## config.mk

```make
export PLATFORM = asap7
export DESIGN_NAME = shared_reg_arbiter_flat
export DESIGN_NICKNAME = d
export VERILOG_FILES = /design/src/rtl/shared_reg_arbiter_if.sv /design/src/rtl/shared_reg_arbiter.sv /design/src/flat_wrapper.sv
export SDC_FILE = /design/constraint.sdc
export NUM_CORES = 1
export LEC_CHECK = 0
export BUFFER_PORTS_ARGS = -buffer_cell BUFx3_ASAP7_75t_R
export CORE_AREA = 2 2 9.1 9.3
export CORNER = WC
export CTS_CLUSTER_DIAMETER = 30
export DETAILED_ROUTE_END_ITERATION = 16
export DIE_AREA = 0 0 11.1 11.3
export PLACE_DENSITY = 0.91
export SYNTH_ARGS = -nofsm -noshare
export SYNTH_HDL_FRONTEND = slang
export SYNTH_SLANG_ARGS = --single-unit
```

## constraint.sdc

```tcl
# times in ps, capacitances in fF
create_clock -name clk -period 550 [get_ports clk]
set_clock_uncertainty 15 [all_clocks]
set_input_delay 110 -clock clk [delete_from_list [all_inputs] [get_ports clk]]
set_output_delay 110 -clock clk [all_outputs]
set_load 1 [all_outputs]
```

## src/rtl/shared_reg_arbiter_if.sv

```systemverilog
// ============================================================================
// shared_reg_arbiter_if : requester/arbiter bus for the shared register block
// Rev 1.0
// ============================================================================
`timescale 1ns/1ps
`default_nettype none

interface shared_reg_arbiter_if #(
  parameter int NUM_REQ = 4,
  parameter int WIDTH   = 8,
  parameter int IDXW    = 2
);
  logic [NUM_REQ-1:0]       req;
  logic [2*NUM_REQ-1:0]     op;
  logic [WIDTH*NUM_REQ-1:0] wdata;
  logic [NUM_REQ-1:0]       gnt;
  logic [NUM_REQ-1:0]       ack;
  logic                     busy;
  logic [IDXW-1:0]          owner;
  logic [WIDTH-1:0]         q;
  logic [WIDTH-1:0]         q_n;

  modport master (
    output req, op, wdata,
    input  gnt, ack, busy, owner, q, q_n
  );

  modport slave (
    input  req, op, wdata,
    output gnt, ack, busy, owner, q, q_n
  );
endinterface

`default_nettype wire

```

## src/rtl/shared_reg_arbiter.sv

```systemverilog
// ============================================================================
// shared_reg_arbiter : round-robin arbiter that sequences commands into one
//                      shared register via a grant/commit/ack handshake
// Rev 1.0
// ============================================================================
`timescale 1ns/1ps
`default_nettype none

module shared_reg_arbiter #(
  parameter int NUM_REQ = 4,
  parameter int WIDTH   = 8,
  parameter int IDXW    = 2
) (
  input  logic                 clk,
  input  logic                 reset,
  shared_reg_arbiter_if.slave  bus
);

  typedef enum logic [1:0] {
    IDLE  = 2'd0,
    GRANT = 2'd1,
    ACK   = 2'd2
  } state_t;

  localparam logic [1:0] OP_LOAD  = 2'b00;
  localparam logic [1:0] OP_CLEAR = 2'b01;
  localparam logic [1:0] OP_SET   = 2'b10;

  state_t               state_q;
  logic [IDXW-1:0]      ptr_q;
  logic [IDXW-1:0]      owner_q;
  logic [NUM_REQ-1:0]   gnt_q;
  logic [NUM_REQ-1:0]   ack_q;
  logic [WIDTH-1:0]     q_q;

  logic [1:0]           op_a    [NUM_REQ];
  logic [WIDTH-1:0]     wdata_a [NUM_REQ];
  logic [IDXW-1:0]      win;
  logic                 win_vld;
  logic [IDXW-1:0]      idx_w;
  logic [WIDTH-1:0]     q_d;
  logic [IDXW-1:0]      ptr_d;

  always_comb begin
    for (int i = 0; i < NUM_REQ; i++) begin
      op_a[i]    = bus.op[2*i +: 2];
      wdata_a[i] = bus.wdata[WIDTH*i +: WIDTH];
    end
  end

  // Scan downward so the last hit is the first requester at or after ptr.
  always_comb begin
    int idx;
    idx     = 0;
    idx_w   = '0;
    win     = '0;
    win_vld = 1'b0;
    for (int k = NUM_REQ-1; k >= 0; k--) begin
      idx = int'(ptr_q) + k;
      if (idx >= NUM_REQ) idx = idx - NUM_REQ;
      idx_w = IDXW'(idx);
      if (bus.req[idx_w]) begin
        win_vld = 1'b1;
        win     = idx_w;
      end
    end
  end

  always_comb begin
    case (op_a[owner_q])
      OP_LOAD:  q_d = wdata_a[owner_q];
      OP_CLEAR: q_d = '0;
      OP_SET:   q_d = '1;
      default:  q_d = ~q_q;
    endcase
    ptr_d = (owner_q == IDXW'(NUM_REQ-1)) ? '0 : owner_q + 1'b1;
  end

  always_ff @(posedge clk or posedge reset) begin
    if (reset) begin
      state_q <= IDLE;
      ptr_q   <= '0;
      owner_q <= '0;
      gnt_q   <= '0;
      ack_q   <= '0;
      q_q     <= '0;
    end else begin
      case (state_q)
        IDLE: begin
          if (win_vld) begin
            gnt_q   <= NUM_REQ'(1) << win;
            owner_q <= win;
            state_q <= GRANT;
          end
        end
        GRANT: begin
          gnt_q <= '0;
          // A requester that withdrew during its grant cycle forfeits the slot.
          if (bus.req[owner_q]) begin
            q_q     <= q_d;
            ack_q   <= NUM_REQ'(1) << owner_q;
            ptr_q   <= ptr_d;
            state_q <= ACK;
          end else begin
            state_q <= IDLE;
          end
        end
        ACK: begin
          ack_q   <= '0;
          state_q <= IDLE;
        end
        default: state_q <= IDLE;
      endcase
    end
  end

  assign bus.gnt   = gnt_q;
  assign bus.ack   = ack_q;
  assign bus.busy  = (state_q != IDLE);
  assign bus.owner = owner_q;
  assign bus.q     = q_q;
  assign bus.q_n   = ~q_q;

endmodule

`default_nettype wire

```

## src/flat_wrapper.sv

```systemverilog
// flat-port wrapper written by rule: the top's interface ports become plain ports
module shared_reg_arbiter_flat 
#(
  parameter int NUM_REQ = 4,
  parameter int WIDTH   = 8,
  parameter int IDXW    = 2
)
  (clk, reset, bus_req, bus_op, bus_wdata, bus_gnt, bus_ack, bus_busy, bus_owner, bus_q, bus_q_n);
  shared_reg_arbiter_if #(.NUM_REQ(NUM_REQ), .WIDTH(WIDTH), .IDXW(IDXW)) bus_i ();
  input  logic clk;
  input  logic reset;
  input wire logic [$bits(bus_i.req)-1:0] bus_req;
  input wire logic [$bits(bus_i.op)-1:0] bus_op;
  input wire logic [$bits(bus_i.wdata)-1:0] bus_wdata;
  output wire logic [$bits(bus_i.gnt)-1:0] bus_gnt;
  output wire logic [$bits(bus_i.ack)-1:0] bus_ack;
  output wire logic [$bits(bus_i.busy)-1:0] bus_busy;
  output wire logic [$bits(bus_i.owner)-1:0] bus_owner;
  output wire logic [$bits(bus_i.q)-1:0] bus_q;
  output wire logic [$bits(bus_i.q_n)-1:0] bus_q_n;
  assign bus_i.req = bus_req;
  assign bus_i.op = bus_op;
  assign bus_i.wdata = bus_wdata;
  assign bus_gnt = bus_i.gnt;
  assign bus_ack = bus_i.ack;
  assign bus_busy = bus_i.busy;
  assign bus_owner = bus_i.owner;
  assign bus_q = bus_i.q;
  assign bus_q_n = bus_i.q_n;
  shared_reg_arbiter #(.NUM_REQ(NUM_REQ), .WIDTH(WIDTH), .IDXW(IDXW)) u_core (.clk(clk), .reset(reset), .bus(bus_i));
endmodule
```

==> results of run 1 <==
state kept, by name (all words and copies together), names as in the netlist:
| name | count |
|---|---|
| u_core.bus.ack | 4 |
| u_core.bus.q | 8 |
| u_core.ptr_q | 2 |
| u_core.bus.owner | 2 |
| u_core.bus.gnt | 4 |
| u_core.state_q | 2 |
synthesized netlist by cell type (all sizes together):
| library cell | number | area [um^2] |
|---|---|---|
| DFFASRHQN | 22 | 8.34 |
| OA21 | 6 | 0.612 |
| NOR2 | 4 | 0.350 |
| OA22 | 1 | 0.146 |
| AOI21 | 2 | 0.233 |
| OAI22 | 1 | 0.146 |
| OA211 | 15 | 1.75 |
| INV | 46 | 2.08 |
| OR4 | 1 | 0.102 |
| NAND2 | 19 | 1.66 |
| OR3 | 5 | 0.452 |
| AO21 | 20 | 1.76 |
| OR2 | 9 | 0.787 |
| OAI21 | 1 | 0.117 |
| AO22 | 8 | 1.17 |
| AND4 | 3 | 0.306 |
| XOR2 | 1 | 0.160 |
| TIEHI | 1 | 0.0437 |
| BUF | 13 | 1.04 |
| AO32 | 11 | 1.28 |
| AOI221 | 1 | 0.204 |
| AND2 | 13 | 1.14 |
| AND3 | 3 | 0.262 |
critical path: cells and delay by family (launching register included):
family	cells	cell delay, ps
buf+inv	3	169
flops	1	97
placed cells by master, fill, tap and decap left out:
cell type / n
OR4x1_ASAP7_75t_R: 1
AND4x1_ASAP7_75t_R: 3
AND3x1_ASAP7_75t_R: 3
AND2x2_ASAP7_75t_R: 13
NAND2x1_ASAP7_75t_R: 19
AO21x2_ASAP7_75t_R: 1
AOI221x1_ASAP7_75t_R: 1
OAI21x1_ASAP7_75t_R: 1
DFFASRHQNx1_ASAP7_75t_R: 22
OAI22x1_ASAP7_75t_R: 1
OR3x1_ASAP7_75t_R: 4
XOR2x2_ASAP7_75t_R: 1
BUFx2_ASAP7_75t_R: 6
NOR2x1_ASAP7_75t_R: 4
OA211x2_ASAP7_75t_R: 15
OR2x2_ASAP7_75t_R: 9
OR3x2_ASAP7_75t_R: 1
AOI21x1_ASAP7_75t_R: 2
AO21x1_ASAP7_75t_R: 19
OA21x2_ASAP7_75t_R: 6
INVx4_ASAP7_75t_R: 1
BUFx3_ASAP7_75t_R: 72
AO32x1_ASAP7_75t_R: 11
AO22x2_ASAP7_75t_R: 8
BUFx5_ASAP7_75t_R: 1
INVx1_ASAP7_75t_R: 43
INVx3_ASAP7_75t_R: 1
TIEHIx1_ASAP7_75t_R: 22
INVx2_ASAP7_75t_R: 2
OA22x2_ASAP7_75t_R: 1
metal layers:
layer	wire length, um	GRT usage	share of wire	vias to the layer above
M7	0	0	0	-
M2	198	0.122	0.30	1097
M5	56	0.0296	0.086	0
M1	-	-	-	842
M3	307	0.125	0.47	196
M4	91	0.0263	0.14	52
M6	0	0	0	0
per-stage QoR:
| stage | utilization | worst slack (ps) | std cells | power, mW |
|---|---|---|---|---|
| 2_1_floorplan | - | 150 | 227 | 0.220 |
| 3_3_place_gp | 0.653 | 107 | 342 | 0.266 |
| 3_5_place_dp | 0.653 | 100 | 342 | 0.269 |
| 4_1_cts | 0.659 | 82.7 | 346 | 0.285 |
| 5_1_grt | 0.659 | 70.1 | 346 | 0.297 |
| 6_report | 0.659 | 84.4 | 346 | 0.284 |
power by group through the flow:
stage               Combinational [mW]  Sequential [mW]  Clock, mW
floorplan                        0.146           0.0738          0
finish                           0.191           0.0762     0.0167
CTS                              0.192           0.0761     0.0165
global placement                 0.189           0.0772          0
detailed placement               0.192           0.0770          0
global route                     0.202           0.0778     0.0175
final cells by class:
cell class,instances,area (um^2),share of cell area
Inverter,46,2.08,0.0642
Clock buffer,3,0.219,0.00674
Clock inverter,1,0.0729,0.00225
Tie cell,22,0.962,0.0296
Timing Repair Buffer,76,6.63,0.204
Multi-Input combinational cell,124,12.6,0.389
Sequential cell,22,8.34,0.257
Tap cell,52,1.52,0.0467
logic make-up (layout without fill, tap and decap cells):
family          count (synthesis)  after routing
compound gates                 66             66
xor+xnor                        1              1
buf+inv                        59            126
flops                          22             22
other cells                     1             22
simple gates                   57             57
how the worst min path moves through the flow:
stage / startpoint / to / slack [ps] / cells after the start
after detailed placement: u_core.bus.gnt[0] / u_core.bus.gnt[0] / 92 / 2
after floorplan: u_core.bus.gnt[0] / u_core.bus.gnt[0] / 84 / 2
final: reset / u_core.bus.q[5] / 65 / 3
after global routing: reset / u_core.bus.q[5] / 67 / 3
after CTS: reset / u_core.bus.q[5] / 67 / 3
after global placement: u_core.bus.gnt[0] / u_core.bus.gnt[0] / 88 / 2
==> run metrics, run 1 <==
drt drc 0; CP Launch Type register; highest clock rate 2.15 GHz; switching power total 114 uW; post-detailed-routing wire length 653 um; iteration count of the initial detailed-routing pass 2; static leakage power 331 nW; net total in the final layout 341; vias per std cell 6.32; Mapped Avg Cell Area 0.117 um^2; CTS clk-pin slew, worst paths 62 ps; number of setup violations in the final report 0; P per Cell Area 8750 nW/um^2; overall overflow remaining after global route 0; complex-gate fraction of the synthesized area 0.307; setup repair after global routing missed its margin false; Slew HR 0.496; diode count 0; sequential share of the synthesized area 0.345; crit path kind reg -> out; cells resized by post-CTS repair 0; die span in x 11.1 um; category of the worst setup path capture point primary output; GRT Overall Usage 0.0620; sequential share of power 0.268; post-synthesis instance total 206; post-layout minimum cycle time 466 ps; total CTS buffers 3; outcome finished, final reports clean; proportion of power drawn by the clock network 0.059; area of the die 125 um^2; terminus of the critical flop-to-flop path u_core.bus.q[7]; internal reg-to-reg setup slack 92 ps; total core area 49.3 um^2; detail-routed net length per standard cell 1.89 um; count of boundary I/O pins 73; Iter 0 DRT Violations 48; Area Growth Syn to Fin 34.5%; final setup TNS 0 ps; number of standard-cell rows in the floorplan 26; net switching share of the total power 0.400; basic-gate share of the synthesized area counting and, or, nand and nor cells 0.210; Starting Density 0.490; combinational family with the most area after synthesis compound AO/OA/AOI/OAI gates; arrival time of data at the critical path endpoint 341 ps; data required time of the critical path 425 ps; number of max-cap violations 0; hold violation count in the final report 0; share of total power in combinational logic 0.673; count of different cell masters after synthesis 29; Netlist Area Pre-Place 24.1 um^2; total of flip-flops plus latches after synthesis 22; CTS tree built; global-route wire length before repair 1010 um; CP peak stage delay 97 ps; height of the die 11.3 um; Worst Reg2Reg Path Length in Cells 4; Warnings, synthesis 1; largest net degree at the start of global routing 41; largest vdd supply drop 2.35 mV; slew at the pin closest to its max-slew limit 161 ps; hold slack final 64.6 ps; cell with the biggest individual delay on the critical path DFFASRHQNx1_ASAP7_75t_R; total via count in the routed design 2187; placer congestion estimate 0.531; crit share post-route 0.847; cell area after layout 32.5 um^2; remaining number of nets flagged by the antenna check after routing 0; class of the tightest hold or removal check in -> async; Crit Path Max Fanout 40; TritonCTS Sinks 22; crit path capture bus_owner[0]; CTS Hold Bufs 0; buffers from clock root to sink, at most 2; clock network latency to the later pin of the worst-skew pair 73 ps; # Post-CTS Setup Buffers 0; origin of the worst setup path u_core.bus.owner[0]; proportion of layout cells with a drive suffix above 1 0.469; beginning of the worst register-to-register path u_core.bus.owner[1]; area share of fa/ha/maj cells after synthesis 0; Clock Root Buffer BUFx2_ASAP7_75t_R; detailed placement HPWL 553 um; cell internal pwr 170 uW; XOR/XNOR Fraction of Synth Area 0.00664; critical path cell sequence BUFx5 -> INVx2 -> BUFx3; filler cell count in the final layout 290; count of H-tree levels built during CTS 1; Port Buffers 72; area post-placement 32.2 um^2; pins over their slew limit 0; number of global-route vias before repair 2078
Power figures use the tool's default switching activity.
==> run 2, diff against run 1 <==
--- a/config.mk
+++ b/config.mk
@@ -6,12 +6,12 @@
 export NUM_CORES = 1
 export LEC_CHECK = 0
 export BUFFER_PORTS_ARGS = -buffer_cell BUFx3_ASAP7_75t_R
-export CORE_AREA = 2 2 9.1 9.3
+export CORE_AREA = 2 2 9.4 9.6
 export CORNER = WC
 export CTS_CLUSTER_DIAMETER = 30
 export DETAILED_ROUTE_END_ITERATION = 16
-export DIE_AREA = 0 0 11.1 11.3
-export PLACE_DENSITY = 0.91
+export DIE_AREA = 0 0 11.4 11.6
+export PLACE_DENSITY = 0.89
 export SYNTH_ARGS = -nofsm -noshare
 export SYNTH_HDL_FRONTEND = slang
 export SYNTH_SLANG_ARGS = --single-unit
==> constraint.sdc (replaced) <==
# times in ps, capacitances in fF
create_clock -name clk -period 420 [get_ports clk]
set_clock_uncertainty 15 [all_clocks]
set_input_delay 84 -clock clk [delete_from_list [all_inputs] [get_ports clk]]
set_output_delay 84 -clock clk [all_outputs]
set_load 1 [all_outputs]
==> run 2 against run 1 <==
  * Power up 37%
  * Utilization down 3.2 points
  * First-iteration DRC count up 10%
  * Setup slack worse by 81 ps
  * Flip-flop and latch count unchanged
  * Design area up 3.4%
  * Global-route usage down 0.55 points
  * Worst hold slack worse by 24 ps
  * Routed wire length down 2.9%
  * Largest cell class unchanged
==> run metrics, run 2 (synthesis gave the netlist of run 1 again) <==
vias per std cell 6.09; number of max-cap violations 0; total CTS buffers 3; class of the tightest hold or removal check in -> async; count of H-tree levels built during CTS 1; cell area after layout 33.6 um^2; largest vdd supply drop 2.57 mV; commonest non-fill, non-tap cell in the layout BUFx3_ASAP7_75t_R; Starting Density 0.451; switching power total 152 uW; number of standard-cell rows in the floorplan 27; count of boundary I/O pins 73; worst-case setup margin in the final layout 2.96 ps; commonest non-fill, non-tap cells in the layout 72 x BUFx3_ASAP7_75t_R, 43 x INVx1_ASAP7_75t_R, 22 x DFFASRHQNx1_ASAP7_75t_R, 22 x TIEHIx1_ASAP7_75t_R; total placed cells including tap cells 355; cell internal pwr 236 uW; area of the die 132 um^2; largest net degree at the start of global routing 23; static leakage power 348 nW; outcome finished, final reports clean; CP Launch Type register; net switching share of the total power 0.390; data required time of the critical path 476 ps; slew at the pin closest to its max-slew limit 146 ps; detail-routed net length per standard cell 1.76 um; iteration count of the initial detailed-routing pass 3; Worst Reg2Reg Path Length in Cells 6; crit path kind reg -> reg; buffers from clock root to sink, at most 2; final standard cell count with taps included and fillers excluded 360; diode count 0; Clock Root Buffer BUFx2_ASAP7_75t_R; arrival time of data at the critical path endpoint 473 ps; highest clock rate 2.40 GHz; crit share post-route 0.993; internal reg-to-reg setup slack 3 ps; number of setup violations in the final report 0; Crit Path Max Fanout 8; remaining number of nets flagged by the antenna check after routing 0; post-layout minimum cycle time 417 ps; pins over their slew limit 0; net total in the final layout 353; CTS clk-pin slew, worst paths 59 ps; height of the die 11.6 um; P per Cell Area 11600 nW/um^2; Power, Total 388 uW; proportion of layout cells with a drive suffix above 1 0.490; setup repair after global routing missed its margin true; die span in x 11.4 um; Area Growth Syn to Fin 39.1%; placer congestion estimate 0.555; CTS tree built; drt drc 0; global-route wire length before repair 986 um; detailed placement HPWL 548 um; Iter 0 DRT Violations 53; final setup TNS 0 ps; filler cell count in the final layout 313; overall overflow remaining after global route 0; max reg flops 8; hold violation count in the final report 0; proportion of power drawn by the clock network 0.055; number of global-route vias before repair 2005; share of total power in combinational logic 0.699; total via count in the routed design 2192; Port Buffers 72; GRT Overall Usage 0.0565; total core area 53.5 um^2; area post-placement 33.1 um^2; category of the worst setup path capture point register; CTS Hold Bufs 0; sequential share of power 0.245; post-detailed-routing wire length 634 um; worst slack, placed 8.70 ps; clock network latency to the later pin of the worst-skew pair 72 ps; TritonCTS Sinks 22; Slew HR 0.544
-- run 2: layout make-up --
type	instances	area, um^2	area share
clock buffers	3	0.219	0.00651
flip-flops and latches	22	8.34	0.248
tie cells	22	0.962	0.0287
clock inverters	1	0.0729	0.00217
multi-input cells	124	12.6	0.376
repair buffers	88	7.68	0.229
inverters	46	2.08	0.0621
well taps	54	1.57	0.0469
-- run 2: path summary, 6_finish.rpt --
check / start / endpoint
worst max register to register: u_core.bus.owner[0] / u_core.bus.q[4]
worst max-delay path: u_core.bus.owner[0] / u_core.bus.q[4]
worst min register to register: u_core.bus.gnt[0] / u_core.bus.gnt[0]
worst min-delay path: reset / u_core.bus.q[2]
min in group clk: bus_req[1] / u_core.bus.gnt[1]
max in group asynchronous: reset / u_core.bus.gnt[3]
-- run 2: worst max-delay path, cell delays in order, from the launching register on --
cell and delay, ps:
DFFASRHQNx1_ASAP7_75t_R 104, BUFx2_ASAP7_75t_R 43, NAND2x1_ASAP7_75t_R 18, OA211x2_ASAP7_75t_R 57, OR3x2_ASAP7_75t_R 71, AO21x2_ASAP7_75t_R 61
AO22x2_ASAP7_75t_R 47
-- run 2: power by group through the flow --
stage               sequential, mW  clock [mW]  combinational (mW)
floorplan                   0.0966           0               0.191
global placement            0.0963           0               0.265
detailed placement          0.0967           0               0.269
CTS                         0.0952      0.0214               0.272
global route                0.0970      0.0227               0.286
finish                      0.0952      0.0215               0.272
-- run 2: metrics by stage --
step                hold WS, ps  utilization
floorplan                  83.8            -
global placement           88.4        0.619
detailed placement         89.7        0.619
CTS                        42.7        0.626
global route               44.8        0.627
finish                     41.0        0.627
-- run 2: routing by layer --
metal,global-route usage,up-vias,routed length (um)
M4,0.0220,56,73
M6,0,0,0
M3,0.113,171,295
M1,-,866,-
M5,0.0383,0,69
M7,0,-,0
M2,0.104,1099,195
-- run 2: timing repair --
item	4_1_cts	5_1_grt
setup buffers	1	0
endpoints found under the setup margin	1	9
resized for setup	1	2
==> run 3, diff against run 2 <==
--- a/config.mk
+++ b/config.mk
@@ -5,7 +5,7 @@
 export SDC_FILE = /design/constraint.sdc
 export NUM_CORES = 1
 export LEC_CHECK = 0
-export BUFFER_PORTS_ARGS = -buffer_cell BUFx3_ASAP7_75t_R
+export BUFFER_PORTS_ARGS = -buffer_cell BUFx2_ASAP7_75t_R
 export CORE_AREA = 2 2 9.4 9.6
 export CORNER = WC
 export CTS_CLUSTER_DIAMETER = 30
==> run 3 against run 2 <==
  * The flow now finishes with violations (setup timing)
  * Critical path type unchanged
  * Combinational power about the same
  * Register-to-register slack got worse by 8 ps
  * Flip-flop and latch count unchanged
  * Largest cell class unchanged
  * Setup slack got worse by 8.0 ps
==> run metrics, run 3 (synthesis gave the netlist of run 1 again) <==
Iter 0 DRT Violations 57; total CTS buffers 3; outcome finished with violations; static leakage power 324 nW; CP Launch Type register; arrival time of data at the critical path endpoint 484 ps; final setup TNS -31.0 ps; CTS Hold Bufs 0; slew at the pin closest to its max-slew limit 147 ps; TritonCTS Sinks 22; net total in the final layout 363; highest clock rate 2.35 GHz; diode count 0; hold violation count in the final report 0; CTS clk-pin slew, worst paths 64 ps; overall overflow remaining after global route 0; Starting Density 0.451; CP peak stage delay 114 ps; iteration count of the initial detailed-routing pass 4; Clock Root Buffer BUFx2_ASAP7_75t_R; Slew HR 0.540; drt drc 0; buffers from clock root to sink, at most 2; cell with the biggest individual delay on the critical path DFFASRHQNx1_ASAP7_75t_R; detailed placement HPWL 572 um; filler cell count in the final layout 283; Port Buffers 72; count of boundary I/O pins 73; class of the tightest hold or removal check in -> async; Crit Path Max Fanout 8; total placed cells including tap cells 358; commonest non-fill, non-tap cell in the layout BUFx2_ASAP7_75t_R; detail-routed net length per standard cell 1.86 um; post-detailed-routing wire length 687 um; Power, Total 391 uW; die span in x 11.4 um; cell area after layout 33.4 um^2; global-route wire length before repair 1040 um; crit share post-route 1.01; commonest non-fill, non-tap cells in the layout 94 x BUFx2_ASAP7_75t_R, 43 x INVx1_ASAP7_75t_R, 22 x DFFASRHQNx1_ASAP7_75t_R, 22 x TIEHIx1_ASAP7_75t_R; max reg flops 8; total via count in the routed design 2296; post-layout util 0.624; largest vdd supply drop 2.87 mV; number of standard-cell rows in the floorplan 27; number of setup violations in the final report 8; remaining number of nets flagged by the antenna check after routing 0; largest net degree at the start of global routing 23; number of global-route vias before repair 2066; data required time of the critical path 479 ps; vias per std cell 6.21; clock network latency to the later pin of the worst-skew pair 73 ps; height of the die 11.6 um; critical path cell sequence BUFx3 -> NAND2x1 -> OA211x2 -> OR3x2 -> AO21x2 -> AO22x2; GRT Overall Usage 0.0605; pins over their slew limit 0; post-layout minimum cycle time 425 ps; worst-case setup margin in the final layout -5.01 ps; P per Cell Area 11700 nW/um^2; setup repair after global routing missed its margin true; area post-placement 32.3 um^2; CTS tree built; Area Growth Syn to Fin 38.3%; final standard cell count with taps included and fillers excluded 370; count of H-tree levels built during CTS 1; area of the die 132 um^2; proportion of layout cells with a drive suffix above 1 0.509; placer congestion estimate 0.542; category of the worst setup path capture point register; crit path kind reg -> reg; number of max-cap violations 0; total core area 53.5 um^2; failing checks setup timing
## run 3: critical path: cells and delay by family (launching register included)
family                 cells  cell delay [ps]
DFF                        1              114
and+or+nand+nor            2               89
buffers and inverters      1               43
AOI/OAI and AO/OA          3              165
## run 3: power by group
part           internal, mW  leakage, nW  switching (mW)
Combinational         0.148          271           0.124
Clock               0.00665         3.89          0.0159
Sequential           0.0779         49.1          0.0177
Total                 0.233          324           0.158
## run 3: cell type report
class | instances | area [um^2] | area share
repair buffers | 98 | 7.42 | 0.222
multi-input cells | 124 | 12.7 | 0.380
inverters | 46 | 2.10 | 0.0629
clock buffers | 3 | 0.219 | 0.00655
tie cells | 22 | 0.962 | 0.0288
well taps | 54 | 1.57 | 0.0472
flip-flops and latches | 22 | 8.34 | 0.250
clock inverters | 1 | 0.0729 | 0.00218
## run 3: worst paths after layout
check	start	slack [ps]	end	depth (start not counted)
setup reg to reg	u_core.bus.owner[0]	-5	u_core.bus.q[4]	6
setup / recovery	u_core.bus.owner[0]	-5	u_core.bus.q[4]	6
min in group clk	bus_req[2]	81	u_core.bus.gnt[1]	4
hold reg to reg	u_core.bus.gnt[1]	90	u_core.bus.gnt[1]	2
hold / removal	reset	40	u_core.bus.q[3]	3
max in group asynchronous	reset	306	u_core.bus.owner[0]	3
## run 3: metrics by stage
| step | setup slack [ps] | hold slack, ps |
|---|---|---|
| final | -5.01 | 39.8 |
| after global routing | -8.68 | 44.8 |
| after CTS | -1.25 | 42.2 |
| after detailed placement | 10.7 | 93.9 |
| after global placement | 16.0 | 88.4 |
| after floorplan | 20.5 | 83.8 |
## run 3: what timing repair did
item | CTS | global route
cloned | 1 | 0
endpoints found under the setup margin | 1 | 9
pin swaps | 2 | 3
resized for setup | 7 | 1
setup buffers | 3 | 4
## run 3: routing by layer
metal,routed length [um],GRT usage
M2,202,0.110
M3,321,0.122
M4,78,0.0203
M5,83,0.0442
M6,0,0
M7,0,0
